[src/rtl/axi4_write_fsm.sv]
// axi4_write_fsm: AXI4 AW/W/B write responder into a word register file; ports: AW (awvalid/awready/awid/awaddr/awlen), W (wvalid/wready/wdata/wstrb/wlast), B (bvalid/bready/bid/bresp), debug read (dbg_addr/dbg_data)
module axi4_write_fsm #(
  parameter int DEPTH  = 16,
  parameter int ADDR_W = 4
) (
  input  logic              clk,
  input  logic              rst_n,
  input  logic              awvalid,
  output logic              awready,
  input  logic [3:0]        awid,
  input  logic [ADDR_W-1:0] awaddr,
  input  logic [3:0]        awlen,
  input  logic              wvalid,
  output logic              wready,
  input  logic [31:0]       wdata,
  input  logic [3:0]        wstrb,
  input  logic              wlast,
  output logic              bvalid,
  input  logic              bready,
  output logic [3:0]        bid,
  output logic [1:0]        bresp,
  input  logic [ADDR_W-1:0] dbg_addr,
  output logic [31:0]       dbg_data
);
  typedef enum logic [1:0] {IDLE, W_DATA, W_RESP} state_t;
  state_t state, state_nx;
  logic [3:0] id_q, len_q, cnt_q;
  logic [ADDR_W-1:0] addr_q;
  logic err_q, aw_hs, w_hs, last_beat;
  logic [31:0] mem [DEPTH];
  assign awready   = state == IDLE;
  assign wready    = state == W_DATA;
  assign bvalid    = state == W_RESP;
  assign bid       = id_q;
  assign bresp     = {bvalid & err_q, 1'b0};
  assign dbg_data  = mem[dbg_addr];
  assign aw_hs     = awvalid && awready;
  assign w_hs      = wvalid && wready;
  assign last_beat = cnt_q == len_q;
  always_ff @(posedge clk or negedge rst_n)
    if (!rst_n) state <= IDLE;
    else state <= state_nx;
  always_comb begin
    state_nx = state;
    state_nx = state == IDLE   ? (aw_hs ? W_DATA : IDLE) :
               state == W_DATA ? (w_hs && last_beat ? W_RESP : W_DATA) :
                                 (bready ? IDLE : W_RESP);
  end
  always_ff @(posedge clk or negedge rst_n)
    if (!rst_n) begin
      id_q   <= '0;
      len_q  <= '0;
      cnt_q  <= '0;
      addr_q <= '0;
      err_q  <= 1'b0;
      for (int i = 0; i < DEPTH; i++) mem[i] <= '0;
    end else if (aw_hs) begin
      id_q   <= awid;
      len_q  <= awlen;
      addr_q <= awaddr;
      cnt_q  <= '0;
      err_q  <= 1'b0;
    end else if (w_hs) begin
      for (int n = 0; n < 4; n++)
        if (wstrb[n]) mem[addr_q][8*n +: 8] <= wdata[8*n +: 8];
      // ADDR_W-bit increment wraps DEPTH-1 -> 0 since DEPTH is a power of two
      addr_q <= addr_q + 1'b1;
      cnt_q  <= cnt_q + 1'b1;
      err_q  <= err_q | (wlast != last_beat);
    end
endmodule

[config.mk]
export PLATFORM = asap7
export DESIGN_NAME = axi4_write_fsm
export DESIGN_NICKNAME = d
export VERILOG_FILES = /design/src/rtl/axi4_write_fsm.sv
export SDC_FILE = /design/constraint.sdc
export NUM_CORES = 1
export LEC_CHECK = 0
export ABC_AREA = 1
export ABC_CLOCK_PERIOD_IN_PS = 270
export BUFFER_PORTS_ARGS = -buffer_cell BUFx2_ASAP7_75t_R
export CORE_ASPECT_RATIO = 1.4
export CORE_MARGIN = 3
export CORE_UTILIZATION = 60
export CORNER = BC
export CTS_BUF_LIST = BUFx8_ASAP7_75t_R
export DETAILED_ROUTE_END_ITERATION = 6
export GPL_TIMING_DRIVEN = 0
export PLACE_DENSITY_LB_ADDON = 0.3
export RECOVER_POWER = 100
export SLEW_MARGIN = 20
export SYNTH_ARGS = -nofsm -noshare
export SYNTH_HDL_FRONTEND = slang
export SYNTH_SLANG_ARGS = --single-unit
[constraint.sdc]
# times in ps, capacitances in fF
create_clock -name clk -period 270 [get_ports clk]
set_clock_uncertainty 5 [all_clocks]
set_input_delay 13.5 -clock clk [delete_from_list [all_inputs] [get_ports clk]]
set_output_delay 13.5 -clock clk [all_outputs]
set_load 3 [all_outputs]
[asap7_excerpts/config.mk]
# Some lines of asap7/config.mk
# A value set with ?= is a default, which the design's own settings replace.
export DONT_USE_CELLS          = *x1p*_ASAP7* *xp*_ASAP7*
export DONT_USE_CELLS          += SDF* ICG*
export MIN_ROUTING_LAYER       ?= M2
export MIN_CLK_ROUTING_LAYER   ?= M4
export MAX_ROUTING_LAYER       ?= M7
[asap7_excerpts/tech.lef]
# Some lines of asap7/lef/asap7_tech_1x_201209.lef
LAYER M1
  TYPE ROUTING ;
  DIRECTION VERTICAL ;
  PITCH 0.036 ;
  WIDTH 0.018 ;
END M1
LAYER M2
  TYPE ROUTING ;
  DIRECTION HORIZONTAL ;
  WIDTH 0.018 ;
  PITCH 0.045 0.036 ;
END M2
LAYER M3
  TYPE ROUTING ;
  DIRECTION VERTICAL ;
  PITCH 0.036 ;
  WIDTH 0.018 ;
END M3
LAYER M4
  TYPE ROUTING ;
  DIRECTION HORIZONTAL ;
  PITCH 0.048 ;
  WIDTH 0.024 ;
END M4
LAYER M5
  TYPE ROUTING ;
  DIRECTION VERTICAL ;
  PITCH 0.048 ;
  WIDTH 0.024 ;
END M5
LAYER M6
  TYPE ROUTING ;
  DIRECTION HORIZONTAL ;
  PITCH 0.064 ;
  WIDTH 0.032 ;
END M6
LAYER M7
  TYPE ROUTING ;
  DIRECTION VERTICAL ;
  PITCH 0.064 ;
  WIDTH 0.032 ;
  TYPE ROUTING ;
  DIRECTION VERTICAL ;
END M7
# Some lines of asap7/lef/asap7sc7p5t_28_R_1x_220121a.lef
SITE asap7sc7p5t
  CLASS CORE ;
  SIZE 0.054 BY 0.270 ;
END asap7sc7p5t
[asap7_excerpts/setRC.tcl]
# Some lines of asap7/setRC.tcl
# Resistance in kohm and capacitance in fF, per um of wire. Final timing uses extracted values instead.
set_layer_rc -layer M2 -resistance 4.62311E-02 -capacitance 1.84542E-01
set_layer_rc -layer M3 -resistance 3.63251E-02 -capacitance 1.53955E-01
set_layer_rc -layer M4 -resistance 2.03083E-02 -capacitance 1.89434E-01
set_layer_rc -layer M5 -resistance 1.93005E-02 -capacitance 1.71593E-01
set_layer_rc -layer M6 -resistance 1.18619E-02 -capacitance 1.76146E-01
set_layer_rc -layer M7 -resistance 1.25311E-02 -capacitance 1.47030E-01
set_wire_rc -signal -resistance 3.23151E-02 -capacitance 1.73323E-01
set_wire_rc -clock -resistance 5.13971E-02 -capacitance 1.44549E-01
[asap7_excerpts/cells.lib]
/* An excerpt, not the whole library; the values are those that the flow read. Cells: for some kinds
   of gate, the type with the most total area after synthesis (run 1). It also covers part of the
   worst setup path after layout (run 1). Some of that path's arcs have their delay table, with only
   the index points near the path's slews and loads. Of an arc's conditions, only those that set its
   delay on the path are kept. Further tables are examples, with their first few index points only.
   Units and nominal conditions, the same in each file, are given once. Other cells, attributes and
   tables are omitted. */
/* asap7/lib/NLDM/asap7sc7p5t_AO_RVT_FF_nldm_211120.lib.gz */
library (asap7sc7p5t_AO_RVT_FF_nldm_211120) {
  delay_model : table_lookup;
  capacitive_load_unit (1,ff);
  leakage_power_unit : "1pW";
  time_unit : "1ps";
  voltage_unit : "1V";
  nom_temperature : 0;
  nom_voltage : 0.77;
  operating_conditions (PVT_0P77V_0C) {
    process : 1;
    temperature : 0;
    voltage : 0.77;
  }
  cell (AO21x1_ASAP7_75t_R) {
    area : 0.08748;
    leakage_power () {
      value : 82.0151;
    }
    pin (Y) {
      direction : output;
      function : "(A1 * A2) + (B)";
    }
    pin (A1) {
      direction : input;
      capacitance : 0.620008;
    }
    pin (A2) {
      direction : input;
      capacitance : 0.634173;
    }
    pin (B) {
      direction : input;
      capacitance : 0.634463;
    }
  }
}
/* asap7/lib/NLDM/asap7sc7p5t_INVBUF_RVT_FF_nldm_220122.lib.gz */
library (asap7sc7p5t_INVBUF_RVT_FF_nldm_211120) {
  lu_table_template (delay_template_7x7_x1) {
    variable_1 : input_net_transition;
    variable_2 : total_output_net_capacitance;
  }
  cell (BUFx2_ASAP7_75t_R) {
    area : 0.0729;
    pin (Y) {
      direction : output;
      function : "A";
      timing () {
        related_pin : "A";
        timing_sense : positive_unate;
        timing_type : combinational;
        cell_rise (delay_template_7x7_x1) {
          index_1 ("5, 10, 20");
          index_2 ("1.44, 2.88");
          values ( \
            "12.833, 15.1458", \
            "14.375, 16.6819", \
            "17.1077, 19.4002" \
          );
        }
      }
    }
    pin (A) {
      direction : input;
      capacitance : 0.577042;
    }
  }
  cell (INVx1_ASAP7_75t_R) {
    area : 0.04374;
    pin (Y) {
      direction : output;
      function : "!A";
      timing () {
        related_pin : "A";
        timing_sense : negative_unate;
        timing_type : combinational;
        cell_fall (delay_template_7x7_x1) {
          index_1 ("40, 80, 160");
          index_2 ("0.72, 1.44, 2.88");
          values ( \
            "9.35102, 13.0167, 18.6943", \
            "11.6061, 16.525, 24.021", \
            "14.0438, 20.6049, 30.6629" \
          );
        }
      }
    }
    pin (A) {
      direction : input;
      capacitance : 0.683716;
    }
  }
}
/* asap7/lib/NLDM/asap7sc7p5t_OA_RVT_FF_nldm_211120.lib.gz */
library (asap7sc7p5t_OA_RVT_FF_nldm_211120) {
  lu_table_template (delay_template_7x7_x1) {
    variable_1 : input_net_transition;
    variable_2 : total_output_net_capacitance;
  }
  cell (OA21x2_ASAP7_75t_R) {
    area : 0.10206;
    leakage_power () {
      value : 118.393;
    }
    pin (Y) {
      direction : output;
      function : "(A1 * B) + (A2 * B)";
      timing () {
        related_pin : "B";
        timing_sense : positive_unate;
        timing_type : combinational;
        when : "(A1 * !A2)";
        cell_rise (delay_template_7x7_x1) {
          index_1 ("5, 10, 20, 40");
          index_2 ("1.44, 2.88");
          values ( \
            "16.2206, 18.7715", \
            "17.1387, 19.688", \
            "18.9316, 21.4773", \
            "21.713, 24.3251" \
          );
        }
      }
    }
    pin (A1) {
      direction : input;
      capacitance : 0.618357;
    }
    pin (A2) {
      direction : input;
      capacitance : 0.64849;
    }
    pin (B) {
      direction : input;
      capacitance : 0.636321;
    }
  }
}
/* asap7/lib/NLDM/asap7sc7p5t_SIMPLE_RVT_FF_nldm_211120.lib.gz */
library (asap7sc7p5t_SIMPLE_RVT_FF_nldm_250407) {
  lu_table_template (delay_template_7x7) {
    variable_1 : input_net_transition;
    variable_2 : total_output_net_capacitance;
  }
  cell (AND3x1_ASAP7_75t_R) {
    area : 0.08748;
    pin (Y) {
      direction : output;
      function : "(A * B * C)";
      timing () {
        related_pin : "A";
        timing_sense : positive_unate;
        timing_type : combinational;
        cell_rise (delay_template_7x7) {
          index_1 ("20, 40, 80");
          index_2 ("5.76, 11.52, 23.04");
          values ( \
            "34.9106, 50.1874, 80.3965", \
            "38.6268, 53.9673, 84.1819", \
            "43.4149, 58.9087, 89.3045" \
          );
        }
      }
    }
    pin (A) {
      direction : input;
      capacitance : 0.653322;
    }
    pin (B) {
      direction : input;
      capacitance : 0.612447;
    }
    pin (C) {
      direction : input;
      capacitance : 0.645417;
    }
  }
  cell (NAND2x1_ASAP7_75t_R) {
    area : 0.08748;
    cell_leakage_power : 73.0228;
    leakage_power () {
      value : 73.0228;
    }
    pin (Y) {
      direction : output;
      function : "(!A) + (!B)";
      timing () {
        related_pin : "B";
        timing_sense : negative_unate;
        timing_type : combinational;
        cell_rise (delay_template_7x7) {
          index_1 ("20, 40");
          index_2 ("0.72, 1.44");
          values ( \
            "10.0462, 12.84", \
            "13.3297, 16.99" \
          );
        }
      }
    }
    pin (A) {
      direction : input;
      capacitance : 1.07898;
    }
    pin (B) {
      direction : input;
      capacitance : 1.08055;
    }
  }
  cell (NOR2x1_ASAP7_75t_R) {
    area : 0.08748;
    cell_leakage_power : 45.8729;
    leakage_power () {
      value : 45.8729;
    }
    pin (Y) {
      direction : output;
      function : "(!A * !B)";
      timing () {
        related_pin : "B";
        timing_sense : negative_unate;
        timing_type : combinational;
        cell_rise (delay_template_7x7) {
          index_1 ("5, 10, 20");
          index_2 ("2.88, 5.76, 11.52");
          values ( \
            "11.7201, 19.1487, 33.8854", \
            "13.2457, 20.7021, 35.4657", \
            "16.3684, 23.8618, 38.6546" \
          );
        }
      }
    }
    pin (A) {
      direction : input;
      capacitance : 1.08944;
    }
    pin (B) {
      direction : input;
      capacitance : 1.10419;
    }
  }
}
/* asap7/lib/NLDM/asap7sc7p5t_SEQ_RVT_FF_nldm_220123.lib */
library (asap7sc7p5t_SEQ_RVT_FF_nldm_220123) {
  lu_table_template (delay_template_7x7) {
    variable_1 : input_net_transition;
    variable_2 : total_output_net_capacitance;
  }
  power_lut_template (passive_power_template_7x1) {
    variable_1 : input_transition_time;
  }
  cell (DFFASRHQNx1_ASAP7_75t_R) {
    area : 0.37908;
    leakage_power () {
      value : 190.671;
    }
    pin (QN) {
      direction : output;
      function : "IQN";
      timing () {
        related_pin : "CLK";
        timing_sense : non_unate;
        timing_type : rising_edge;
        cell_rise (delay_template_7x7) {
          index_1 ("10, 20, 40");
          index_2 ("2.88, 5.76, 11.52");
          values ( \
            "47.8334, 57.5094, 74.0094", \
            "50.5411, 60.2201, 76.7139", \
            "54.4694, 64.1477, 80.6348" \
          );
        }
      }
    }
    pin (CLK) {
      direction : input;
      capacitance : 0.503152;
      internal_power () {
        when : "(!D * !RESETN * !SETN * !QN)";
        rise_power (passive_power_template_7x1) {
          index_1 ("5, 10, 20");
          values ( \
            "0.3345, 0.32966, 0.324972" \
          );
        }
      }
    }
    pin (D) {
      direction : input;
      capacitance : 0.623429;
    }
    pin (RESETN) {
      direction : input;
      capacitance : 0.802909;
    }
    pin (SETN) {
      direction : input;
      capacitance : 1.16446;
    }
    ff (IQN,IQNN) {
      clear : "!SETN";
      clocked_on : "CLK";
      next_state : "!D";
      preset : "!RESETN";
    }
  }
}
---- Word-level counts from Yosys, hierarchy flattened ----
Index checks and enable logic that the tools add are counted.
word-level totals
  register bits ........................... 531
  output and inout port bits .............. 41
  logic and storage cells ................. 79
cells by class
  add/sub/neg operators ................... 2
  $lt $le $gt $ge ......................... 3
  equality and inequality tests ........... 4
  multiplexer cells ....................... 36
  bitwise gates (word level) .............. 5
  reductions and logical operators ........ 7
operators by type and width
  kind                 number
  $mux 512             10
  $bwmux 512           4
  $demux 32 s4         4
  $bmux 32 s4          1
  $mux 32              3
  $mux 24              1
  $mux 16              1
  $mux 4               4
  $ge 5x5->1 const B   2
  $not 4->5            2
  $add 4x1->4 const B  2
  $mux 2               4
  $mux 8               1
  $lt 5x1->1 const B   1
  $eq 4x4->1           1
  $logic_and 1x1->1    4
  $mux 1               3
  $eq 2x1->1 const B   1
  $eq 2x2->1 const B   1
  $logic_not 2->1      1
  $reduce_and 2->1     1
  $reduce_bool 2->1    1
  $and 1x1->1          1
  $ne 1x1->1           1
  2 further kinds      2

---- Longest topological paths before layout ----
Gate-level depths: netlist (run 1).
  depth in word-level cells ............... 19
  mapped depth ............................ 9

---- Worst setup path after synthesis (run 1) ----
Ideal clock, no wire load.
  path kind ............................... register to register
  start ................................... reg state[1]
  end ..................................... reg mem[270] (netlist name)
  library setup time ...................... 14.6 ps
  arrival time ............................ 198.5 ps
  path slack .............................. 51.9 ps
  cell stages (with the launch flop) ...... 10
  cell sequence ........................... DFFASRHQNx1 INVx3 NOR2x2 AND3x1 BUFx6f BUFx12f NAND2x2 BUFx6f NAND2x1 OA21x2
between the ends
  elaborated cells on any way between the ends .. 6
  those cells by class .................... eq/ne (1); bitwise (1); reduce/logical (4)
RTL lines
  what                               RTL line  RTL
  start, declared                    26        state_t state, state_nx;
  start signal, assigned             42        else state <= state_nx;
  $eq 2x1->1                         32        assign wready = state == W_DATA;
  via wready                         14        output logic wready,
  $logic_and 1x1->1                  38        assign w_hs = wvalid && wready;
  $reduce_and 2->1 (no source line)  --
  end signal, assigned by index      65        if (wstrb[n]) mem[addr_q][8*n +: 8] <= wdata[8*n +: 8];
  end, declared                      30        logic [31:0] mem [DEPTH];
The timed path passes the listed nets, and every way through them passes these cells.
A chain may end at the register's enable or synchronous reset.

---- Worst setup path after layout (run 1) ----
  start ................................... reg addr_q[1]
  end ..................................... reg mem[326] (netlist name)
between the ends
  cells in the longest elaborated chain, start to end .. 19
  elaborated cells on any way between the ends .. 23
  those cells by class .................... order compare (2); mux (19); bitwise (1); reduce/logical (1)
RTL lines
  what                                                            RTL line  RTL
  start, declared                                                 28        logic [ADDR_W-1:0] addr_q;
  start signal, assigned                                          60        addr_q <= awaddr;
  start signal, assigned                                          67        addr_q <= addr_q + 1'b1;
  $not 4->5 (not written as such) (*)                             65
  $ge 5x5->1 (not written as such) or $lt 5x1->1 (tied branches)  65
  $logic_and 1x1->1 (not written as such)                         65
  $mux 8 (not written as such)                                    65
  $demux 32 s4                                                    65
  $bwmux 512                                                      65
  $mux 512                                                        65
  $mux 512                                                        63        end else if (w_hs) begin
  [... 3 more ...]                                                --
  $mux 512                                                        63
  $mux 512                                                        57        end else if (aw_hs) begin
  $bwmux 512                                                      65
  $mux 512                                                        65
  $mux 512                                                        63
  $mux 512                                                        57
  $bwmux 512                                                      65
  $mux 512 (*)                                                    65
Mark *: on every way between the ends. The rest lies on a longest branch, timed or not. The select of a mux whose other input is x is not followed.

---- Cells and area after synthesis (run 1), for the excerpt's cell types ----
cells by type
  cell              number  total area (sq um)
  DFFASRHQNx1       531     201.291
  NAND2x1           577     50.476
  OA21x2            470     47.968
  AO21x1            503     44.002
  NOR2x1            200     17.496
  BUFx2             142     10.352
  INVx1             90      3.937
  AND3x1            16      1.400
  other types (22)  353     40.926
  all cells         2882    417.848

---- Worst setup path after layout (run 1), arc by arc ----
Loads are pin plus wire capacitance. Wire resistance can move a delay away from a plain table lookup.
launch
  path kind ............................... register to register
  launch clock arrival .................... 72.1 ps
arcs
  cell         timing arc  edges       wire delay to the input (ps)  input slew (ps)  fanout  load (fF)  cell delay (ps)
  DFFASRHQNx1  CLK->QN     rise->rise  0.0                           11.8             5       5.22       55.9
  INVx1        A->Y        rise->fall  0.5                           42.2             2       1.92       15.1
  NOR2x1       B->Y        fall->rise  0.1                           19.5             4       3.69       17.9
  AND3x1       A->Y        rise->rise  0.9                           29.6             4       7.99       41.7
  NAND2x1      B->Y        rise->fall  1.5                           54.3             7       9.86       35.4
  BUFx3        A->Y        fall->fall  4.7                           61.6             10      10.55      32.8
  NAND2x1      B->Y        fall->rise  1.4                           24.3             1       0.79       11.0
  OA21x2       B->Y        rise->rise  0.1                           13.4             1       0.93       16.8
  BUFx2        A->Y        rise->rise  0.1                           7.5              1       0.87       12.7
end of the path
  arrival time ............................ 320.9 ps
  data required time ...................... 321.1 ps
  path slack .............................. 0.2 ps

==> out/metrics.yaml, run 1 <==
yosysWarningCount: 1
clock_path_buffers: 3
cp_max_fo: 10
relSlewSlack_pct: -32.33
synth_seq_area_share_pct: 48.17
dr.first_iter.drc_count: 704
vias: 31800
synthToLayoutAreaGrowth_pct: 15.58
synth_top_area_share_pct: 48.17
dp_hpwl_mm: 8.392
stdcell_area_um2: 483.0
clk_pin_slew_ps: 13
crit_type: "reg2reg"
ir_drop_mv: 7.410
fin_util_pct: 70.53
rsz0062_at_grt: "yes"
critical-path-top-delay-family: "simple AND/OR/NAND/NOR gates"
crit_start: "addr_q[1]$_DFFE_PN0P_"
worstPathArrival_ps: 321
multi_input_area_um2: 190.0
synth_cells: 2882
drv_slew: 346
syn-cell-area_um2: 417.8
path_depth: 8
grt_pass1_vias: 28710
core-area_um2: 684.8
syn_area_per_cell_um2: 0.1450
cp_data_required_time_ps: 321
htree_num_levels: 2
synth_cell_types: 30
timing.rr.end: "mem[326]$_DFFE_PN0P_"
end_kind: "register"
worst_r2r_path_depth: 8
power_density_mw_per_mm2: 26780
crit_end: "mem[326]$_DFFE_PN0P_"
layout_setup_ws_ps: 0.2141
port_buffers: 94
wire_per_inst_um: 2.939
crit_chain: "INVx1 -> NOR2x1 -> AND3x1 -> NAND2x1 -> BUFx3 -> NAND2x1 -> OA21x2 -> BUFx2"
critPathMaxStageDelay_ps: 56
fin_nets: 3867
place_area_um2: 456.7
die_w_um: 28.30
hold_viol: 0
drive_above_1_share_pct: 31.91
fin_crit_ps: 269.8
critPathMostFrequentCell: "NAND2x1"
cts_root_buf: "BUFx8"
grtUsageTotal_pct: 13.30
grt_max_degree: 104
n_fill_cell: 3496
rows: 114
antenna_cells: 0
fmax_ghz: 3.707
drcViolationCount: 0
clkSinkCount: 531
place_congestion: 0.6396
overflow: 0
hold_path.class: "in2reg"
crit_path_start_kind: "register"
synth_top_area_cell: "DFFASRHQNx1"
die_y_um: 37.22
outcome: "complete, but fails checks"
finalWirelength_mm: 11.99
crit_buf_inv: 3
io_pins: 99
via_per_inst: 7.796
dieArea_mm2: 0.001054
r2r_setup_slack_ps: 0.2
final_antenna_net_count: 0
r2r-start: "addr_q[1]$_DFFE_PN0P_"
synth.top_cells.by_area: "DFFASRHQNx1 (48%), NAND2x1 (12%), OA21x2 (11%)"
drt-pass1-iter-count: 4
final-seq-area_um2: 201.3
start_util_pct: 61.02
cap_violations: 2
numCtsBuffers: 56
slowest_stage: "DFFASRHQNx1"
cts_setup_buffers: 0
grt_pass1_wl_mm: 17.40
finalCritPeriodShare_pct: 99.92
place_ws_ps: 24.21
clk_latency_ps: 72
worst_pin_slew_ps: 423.4
synth_seq_cells: 531
whs_ps: 6.403
cts_tree: "built"
violations: "capacitance limit, slew limit"
setup_viol: 0
power.leakage_nw: 252.7
[kinds of logic (layout without fill, tap and decap cells)]
| family | count (synthesis) | after routing | synth area share [%] |
|---|---|---|---|
| simple gates | 925 | 925 | 19.99 |
| other cells | 2 | 532 | 0.02094 |
| compound gates | 1113 | 1113 | 25.89 |
| xor+xnor | 4 | 4 | 0.1535 |
| flops | 531 | 531 | 48.17 |
| buf+inv | 307 | 746 | 5.771 |
[sequential cells by signal, indices dropped and copies added, names as in the netlist]
signal  cells
len_q       4
err_q       1
addr_q      4
cnt_q       4
bid         4
mem       512
state       2
[layout by cell type, fill, tap and decap left out, types with 2 or more instances in the layout]
cell and instances:
AND2x2 97, AND2x4 2, AND3x1 16, AO21x1 503
AO21x2 16, AO221x1 2, AOI21x1 118, BUFx12f 4
BUFx2 513, BUFx3 4, BUFx6f 28, BUFx8 75
DFFASRHQNx1 531, INVx1 110, INVx2 5, INVx3 4
NAND2x1 606, NAND2x2 2, NOR2x1 200, OA21x2 470
OAI21x1 2, TIEHIx1 531, XNOR2x2 4
[synth_stat cells]
library cell,instances
BUFx4f,1
AND3x1,16
OAI21x1,2
AO21x2,16
BUFx3,21
AO22x1,1
AO21x1,503
OAI22x1,1
NAND2x2,31
AND2x2,86
BUFx2,142
XNOR2x2,4
INVx1,90
NOR2x2,1
OA21x2,470
OR2x2,1
AO221x1,2
NAND2x1,577
DFFASRHQNx1,531
NOR2x1,200
AND2x4,13
TIEHIx1,1
BUFx12f,4
INVx2,2
BUFx4,1
INVx3,1
AOI21x1,118
BUFx6f,44
BUFx5,1
TIELOx1,1
[report_power, final]
part / internal, mW / switching, mW
registers: 4.94 / 0.963
clock network: 1.25 / 1.06
logic: 2.62 / 2.09
[what timing repair did]
item / CTS / global route
setup endpoints to repair: 0 / 1
hold buffers: 239 / 0
hold endpoints to repair: 634 / 0
[worst min path at each step]
stage | from | depth (start not counted) | end | slack [ps]
CTS | wdata[18] | 6 | mem[274]$_DFFE_PN0P_ | 0.02
global route | wdata[25] | 6 | mem[313]$_DFFE_PN0P_ | 3
floorplan | rst_n | 0 | addr_q[0]$_DFFE_PN0P_ | -8
detailed placement | bready | 2 | state[1]$_DFF_PN0_ | 17
global placement | bready | 2 | state[1]$_DFF_PN0_ | 16
finish | wdata[6] | 6 | mem[358]$_DFFE_PN0P_ | 6
[metal layers]
metal	routed length (um)	global-route usage, %	up-vias
M7	0	0	-
M6	20	0.08091	0
M5	512	3.846	15
M4	1924	4.347	323
M3	6287	29.40	3123
M2	3243	26.92	17510
M1	-	-	10830
[cell type report]
type,instances,area share [%]
Buffer,214,3.843
Clock buffer,74,2.681
Clock inverter,26,0.2626
Inverter,93,0.8543
Multi-Input combinational cell,2042,39.34
Sequential cell,531,41.68
Tap cell,228,1.377
Tie cell,532,4.818
Timing Repair Buffer,339,5.141
[tightest hold or removal path: cells and delay by family]
family / cells / cell delay [ps]
compound gates: 1 / 18
buf+inv: 5 / 63
[per-stage QoR]
step                instances  power, mW  setup TNS (ps)
detailed placement       3740      10.39               0
global placement         3734      10.42         -214616
CTS                      4079      12.87               0
finish                   4079      12.93               0
floorplan                3412      9.703               0
global route             4079      13.22          -1.313
(Power assumes the default switching activity.)
==> run 2: changes to the inputs <==
--- a/config.mk
+++ b/config.mk
@@ -8,3 +8,3 @@
 export ABC_AREA = 1
-export ABC_CLOCK_PERIOD_IN_PS = 270
+export ABC_CLOCK_PERIOD_IN_PS = 230
 export BUFFER_PORTS_ARGS = -buffer_cell BUFx2_ASAP7_75t_R
@@ -12,3 +12,3 @@
 export CORE_MARGIN = 3
-export CORE_UTILIZATION = 60
+export CORE_UTILIZATION = 58
 export CORNER = BC
==> constraint.sdc (replaced) <==
# times in ps, capacitances in fF
create_clock -name clk -period 230 [get_ports clk]
set_clock_uncertainty 5 [all_clocks]
set_input_delay 34.5 -clock clk [delete_from_list [all_inputs] [get_ports clk]]
set_output_delay 34.5 -clock clk [all_outputs]
set_load 3 [all_outputs]
==> run 2 against run 1 <==
  * The run ends with capacitance limit, slew limit, setup timing unresolved
  * Highest routed layer is now M7
  * Flip-flop and latch count did not move
  * Largest power group unchanged
  * First-iteration DRC count increased by 21%
  * Utilization increased by 0.64 points
  * Power up 24%
  * Final area grew 4.4%
  * Largest cell class unchanged
  * Critical endpoint is now mem[5]$_DFFE_PN0P_
  * Final cell count grew 3.0%
  * Hold slack worse by 4.4 ps
  * Non-clock buffer count increased by 112
  * Sequential share of layout area is 1.8 points lower
  * Global-route usage shrank 0.30 points
==> out/metrics.yaml, run 2 (synthesis results as in run 1) <==
grtUsageTotal_pct: 13.00
fin_util_pct: 71.17
drv_slew: 216
cp_max_fo: 92
place_area_um2: 456.7
rsz0062_at_grt: "yes"
final-seq-area_um2: 201.3
start_util_pct: 58.96
grt_pass1_wl_mm: 17.51
layout_setup_ws_ps: -25.21
whs_ps: 2.021
power_density_mw_per_mm2: 31840
overflow: 0
dp_hpwl_mm: 8.462
die_y_um: 37.76
setup_viol: 489
io_pins: 99
htree_num_levels: 2
finalWirelength_mm: 12.41
clk_pin_slew_ps: 12
clkSinkCount: 531
clk_latency_ps: 72
finalCritPeriodShare_pct: 111.0
power.total_mw: 16.06
regMostFlops: "mem"
via_per_inst: 7.764
hold_path.class: "in2async"
antenna_cells: 0
grt_pass1_vias: 28970
crit_type: "in2async"
numCtsBuffers: 57
cap_violations: 1
worstPathArrival_ps: 346
synthToLayoutAreaGrowth_pct: 20.70
clock_path_buffers: 3
power.leakage_nw: 279.2
final_antenna_net_count: 0
use_m2_pct: 26.12
fmax_ghz: 3.918
end_kind: "async pin"
grt_max_degree: 102
core-area_um2: 708.6
cp_data_required_time_ps: 320
wire_per_inst_um: 2.952
outcome: "complete, but fails checks"
cts_root_buf: "BUFx8"
fin_nets: 3989
die_w_um: 28.68
globalRoutem4Util_pct: 4.608
final_cell_mix: "NAND2x1 (556), DFFASRHQNx1 (531), TIEHIx1 (531)"
port_buffers: 94
dieArea_mm2: 0.001083
place_congestion: 0.6342
dr.first_iter.drc_count: 849
critPathMaxStageDelay_ps: 82
busiest_layer: "M3"
critPathMostFrequentCell: "BUFx2"
cts_tree: "built"
largest_register_ffs: 512
stdcell_area_um2: 504.4
drive_above_1_share_pct: 35.73
mostFrequentLayoutCell: "NAND2x1"
crit_chain: "BUFx2 -> BUFx8 -> BUFx2 -> BUFx16f -> BUFx2 -> BUFx2"
multi_input_area_um2: 195.5
worst_pin_slew_ps: 392.4
fin_crit_ps: 255.2
place_ws_ps: -43.82
drcViolationCount: 0
grt_use_m3_pct: 27.93
slowest_stage: "BUFx2"
rows: 116
ir_drop_mv: 10.44
crit_path_start_kind: "input pin"
vias: 32630
hold_viol: 0
relSlewSlack_pct: -22.63
violations: "capacitance limit, slew limit, setup timing"
drt-pass1-iter-count: 6
n_fill_cell: 3410
[run 2: worst max-delay path, delay by kind of cell]
kind / cells / cell delay [ps]
buffers and inverters: 6 / 175
[run 2: layout make-up]
class                   count  area share (%)
plain buffers             197           3.816
clock buffers              77           2.671
clock inverters            22          0.2342
inverters                  93          0.8470
multi-input cells        2051           38.76
flip-flops and latches    531           39.91
well taps                 232           1.341
tie cells                 532           4.614
repair buffers            468           7.808
[run 2: metal layers]
layer | vias up | wire length (um) | part of all wire, %
M7 | - | 15 | 0.12
M6 | 5 | 10 | 0.081
M5 | 9 | 653 | 5.3
M4 | 393 | 2072 | 17
M3 | 3313 | 6384 | 51
M2 | 17830 | 3272 | 26
M1 | 11090 | - | -
[run 2: power by group]
part	internal, mW	leakage (nW)	switching (mW)
clock network	1.53	12.3	1.26
logic	3.64	201	2.77
registers	5.79	66.1	1.07
[run 2: final timing paths]
kind                                      startpoint                   end  slack [ps]  cells after the start
worst max-delay path                           rst_n    mem[5]$_DFFE_PN0P_         -25                      6
worst min-delay path                           rst_n  mem[145]$_DFFE_PN0P_           2                      4
worst max register to register    state[1]$_DFF_PN0_   mem[29]$_DFFE_PN0P_         -17                     10
worst min register to register     err_q$_DFFE_PN0P_     err_q$_DFFE_PN0P_          36                      1
max in group clk                mem[384]$_DFFE_PN0P_           dbg_data[0]         -21                      6
min in group clk                           wdata[28]  mem[252]$_DFFE_PN0P_           4                      4
[run 2: what timing repair did]
item                       in CTS  in global routing
pin swaps                     118                 78
setup buffers                 145                 74
hold buffers                  129                  0
gates resized for setup       136                 53
setup endpoints to repair     338                298
hold endpoints to repair      299                  0
gates cloned                    8                 20
[run 2: per-stage QoR]
step / instances / TNS (ps)
floorplan: 3412 / 0
global placement: 3738 / -249277
detailed placement: 3744 / -2022
CTS: 4110 / -451.8
global route: 4203 / -5467
finish: 4203 / -4168
==> run 3: changes to the inputs <==
Settings changed: HOLD_SLACK_MARGIN set to 5.0.
==> run 3 against run 2 <==
  * The run still ends with capacitance limit, slew limit, setup timing unresolved
  * Final cell count grew 0.62%
  * Final area grew 0.21%
  * Non-clock buffer count grew 28
  * Clock-buffer cell count is the same
  * Routed wire length shrank 0.50%
  * Utilization grew 0.15 points
  * Combinational power is essentially flat
  * Critical path type unchanged
  * Largest power group unchanged
==> out/metrics.yaml, run 3 (synthesis results as in run 1) <==
outcome: "complete, but fails checks"
violations: "capacitance limit, slew limit, setup timing"
drt-pass1-iter-count: 6
die_w_um: 28.68
final_cell_mix: "NAND2x1 (557), DFFASRHQNx1 (531), TIEHIx1 (531)"
switching_share_pct: 31.74
grtUsageTotal_pct: 13.06
dieArea_mm2: 0.001083
clk_latency_ps: 73
place_ws_ps: -43.82
fin_cells: 4229
largest_register_ffs: 512
mostFrequentLayoutCell: "NAND2x1"
via_per_inst: 7.722
power.total_mw: 16.09
place_area_um2: 456.7
cell_internal_pwr_mw: 10.98
tns_ps: -6868
worstPathArrival_ps: 379
drive_above_1_share_pct: 36.10
fin_nets: 4015
antenna_cells: 0
cts_tree: "built"
relSlewSlack_pct: -26.64
drcViolationCount: 0
synthToLayoutAreaGrowth_pct: 20.95
end_kind: "async pin"
whs_ps: 9.943
stdcell_area_um2: 505.4
port_buffers: 94
slowest_stage: "BUFx4"
vias: 32660
start_util_pct: 58.96
dr.first_iter.drc_count: 790
grt_max_degree: 102
place_congestion: 0.6342
grt_pass1_vias: 29220
cp_data_required_time_ps: 323
die_y_um: 37.76
htree_num_levels: 2
place_inst: 3744
grt_pass1_wl_mm: 17.59
clockPowerShare_pct: 17.4
hold_path.class: "in2reg"
critPathMaxStageDelay_ps: 50
cp_max_fo: 101
setup_viol: 551
layout_setup_ws_ps: -55.63
ir_drop_mv: 10.25
cts_root_buf: "BUFx8"
wire_per_inst_um: 2.919
rows: 116
power_density_mw_per_mm2: 31840
crit_chain: "BUFx2 -> BUFx2 -> BUFx8 -> BUFx2 -> BUFx16f -> BUFx16f -> BUFx4"
hold_viol: 0
final_antenna_net_count: 0
drv_slew: 287
crit_buf_inv: 7
overflow: 0
fin_util_pct: 71.32
io_pins: 99
power_switching_mw: 5.107
finalWirelength_mm: 12.35
numCtsBuffers: 57
clkSinkCount: 531
combPwrFrac_pct: 40.0
fin_crit_ps: 285.6
clk_pin_slew_ps: 12
critical-path-top-delay-family: "buffers and inverters"
crit_path_start_kind: "input pin"
crit_type: "in2async"
rsz0062_at_grt: "yes"
p_seq_share_pct: 42.6
worst_pin_slew_ps: 405.3
clock_path_buffers: 3
dp_hpwl_mm: 8.462
fmax_ghz: 3.501
core-area_um2: 708.6
critPathMostFrequentCell: "BUFx2"
finalCritPeriodShare_pct: 124.2
power.leakage_nw: 278.1
cap_violations: 1
regMostFlops: "mem"
==> run 3: cell types whose count changed in the layout (fill, tap and decap cells not counted), moves of 2 or more <==
cell,previous run,this run
AND2x2,84,86
AND2x4,15,13
BUFx2,303,343
BUFx3,283,276
BUFx4f,20,16
BUFx6f,48,46
NAND2x2,61,58
==> run 3: power groups by stage <==
stage | registers (mW) | clock network, mW | logic, mW
detailed placement | 6.95 | 0 | 5.25
global placement | 7.09 | 0 | 5.15
CTS | 6.82 | 2.77 | 6.09
finish | 6.86 | 2.79 | 6.44
global route | 6.92 | 2.88 | 6.64
floorplan | 6.80 | 0 | 4.59
==> run 3: layout make-up <==
class,instances,area (um^2)
well taps,232,6.765
plain buffers,192,18.56
repair buffers,501,41.71
clock inverters,22,1.181
tie cells,532,23.27
fillers,3402,203.2
flip-flops and latches,531,201.3
clock buffers,77,13.47
multi-input cells,2049,194.9
inverters,93,4.243
==> run 3: worst paths after layout <==
kind,to,start,cells after the start,slack (ps)
hold / removal,mem[24]$_DFFE_PN0P_,wstrb[3],4,10
min in group asynchronous,mem[208]$_DFFE_PN0P_,rst_n,5,17
setup reg to reg,mem[31]$_DFFE_PN0P_,state[1]$_DFF_PN0_,9,-19
hold reg to reg,err_q$_DFFE_PN0P_,err_q$_DFFE_PN0P_,1,36
max in group clk,dbg_data[0],mem[384]$_DFFE_PN0P_,6,-20
setup / recovery,mem[314]$_DFFE_PN0P_,rst_n,7,-56
==> run 3: layer usage <==
layer,vias to the layer above,global-route usage (%),wire [um]
M1,11140,-,-
M2,17870,26.13,3303
M3,3248,28.18,6358
M4,382,4.629,2006
M5,15,4.610,640
M6,5,0.05027,22
M7,-,0.1426,15
==> run 3: worst register-to-register path: cells and delay by family, from the launching register on <==
family | cells | stage delay [ps]
flip-flops | 1 | 50
AO/OA/AOI/OAI | 1 | 14
AND/OR/NAND/NOR | 4 | 80
buffers and inverters | 4 | 85
==> run 3: what timing repair did <==
item | 4_1_cts | 5_1_grt
setup endpoints to repair | 338 | 309
endpoints found under the hold margin | 478 | 0
gates cloned | 8 | 13
gates resized for setup | 136 | 52
pin swaps | 118 | 68
setup buffers | 145 | 68
hold buffers | 174 | 0
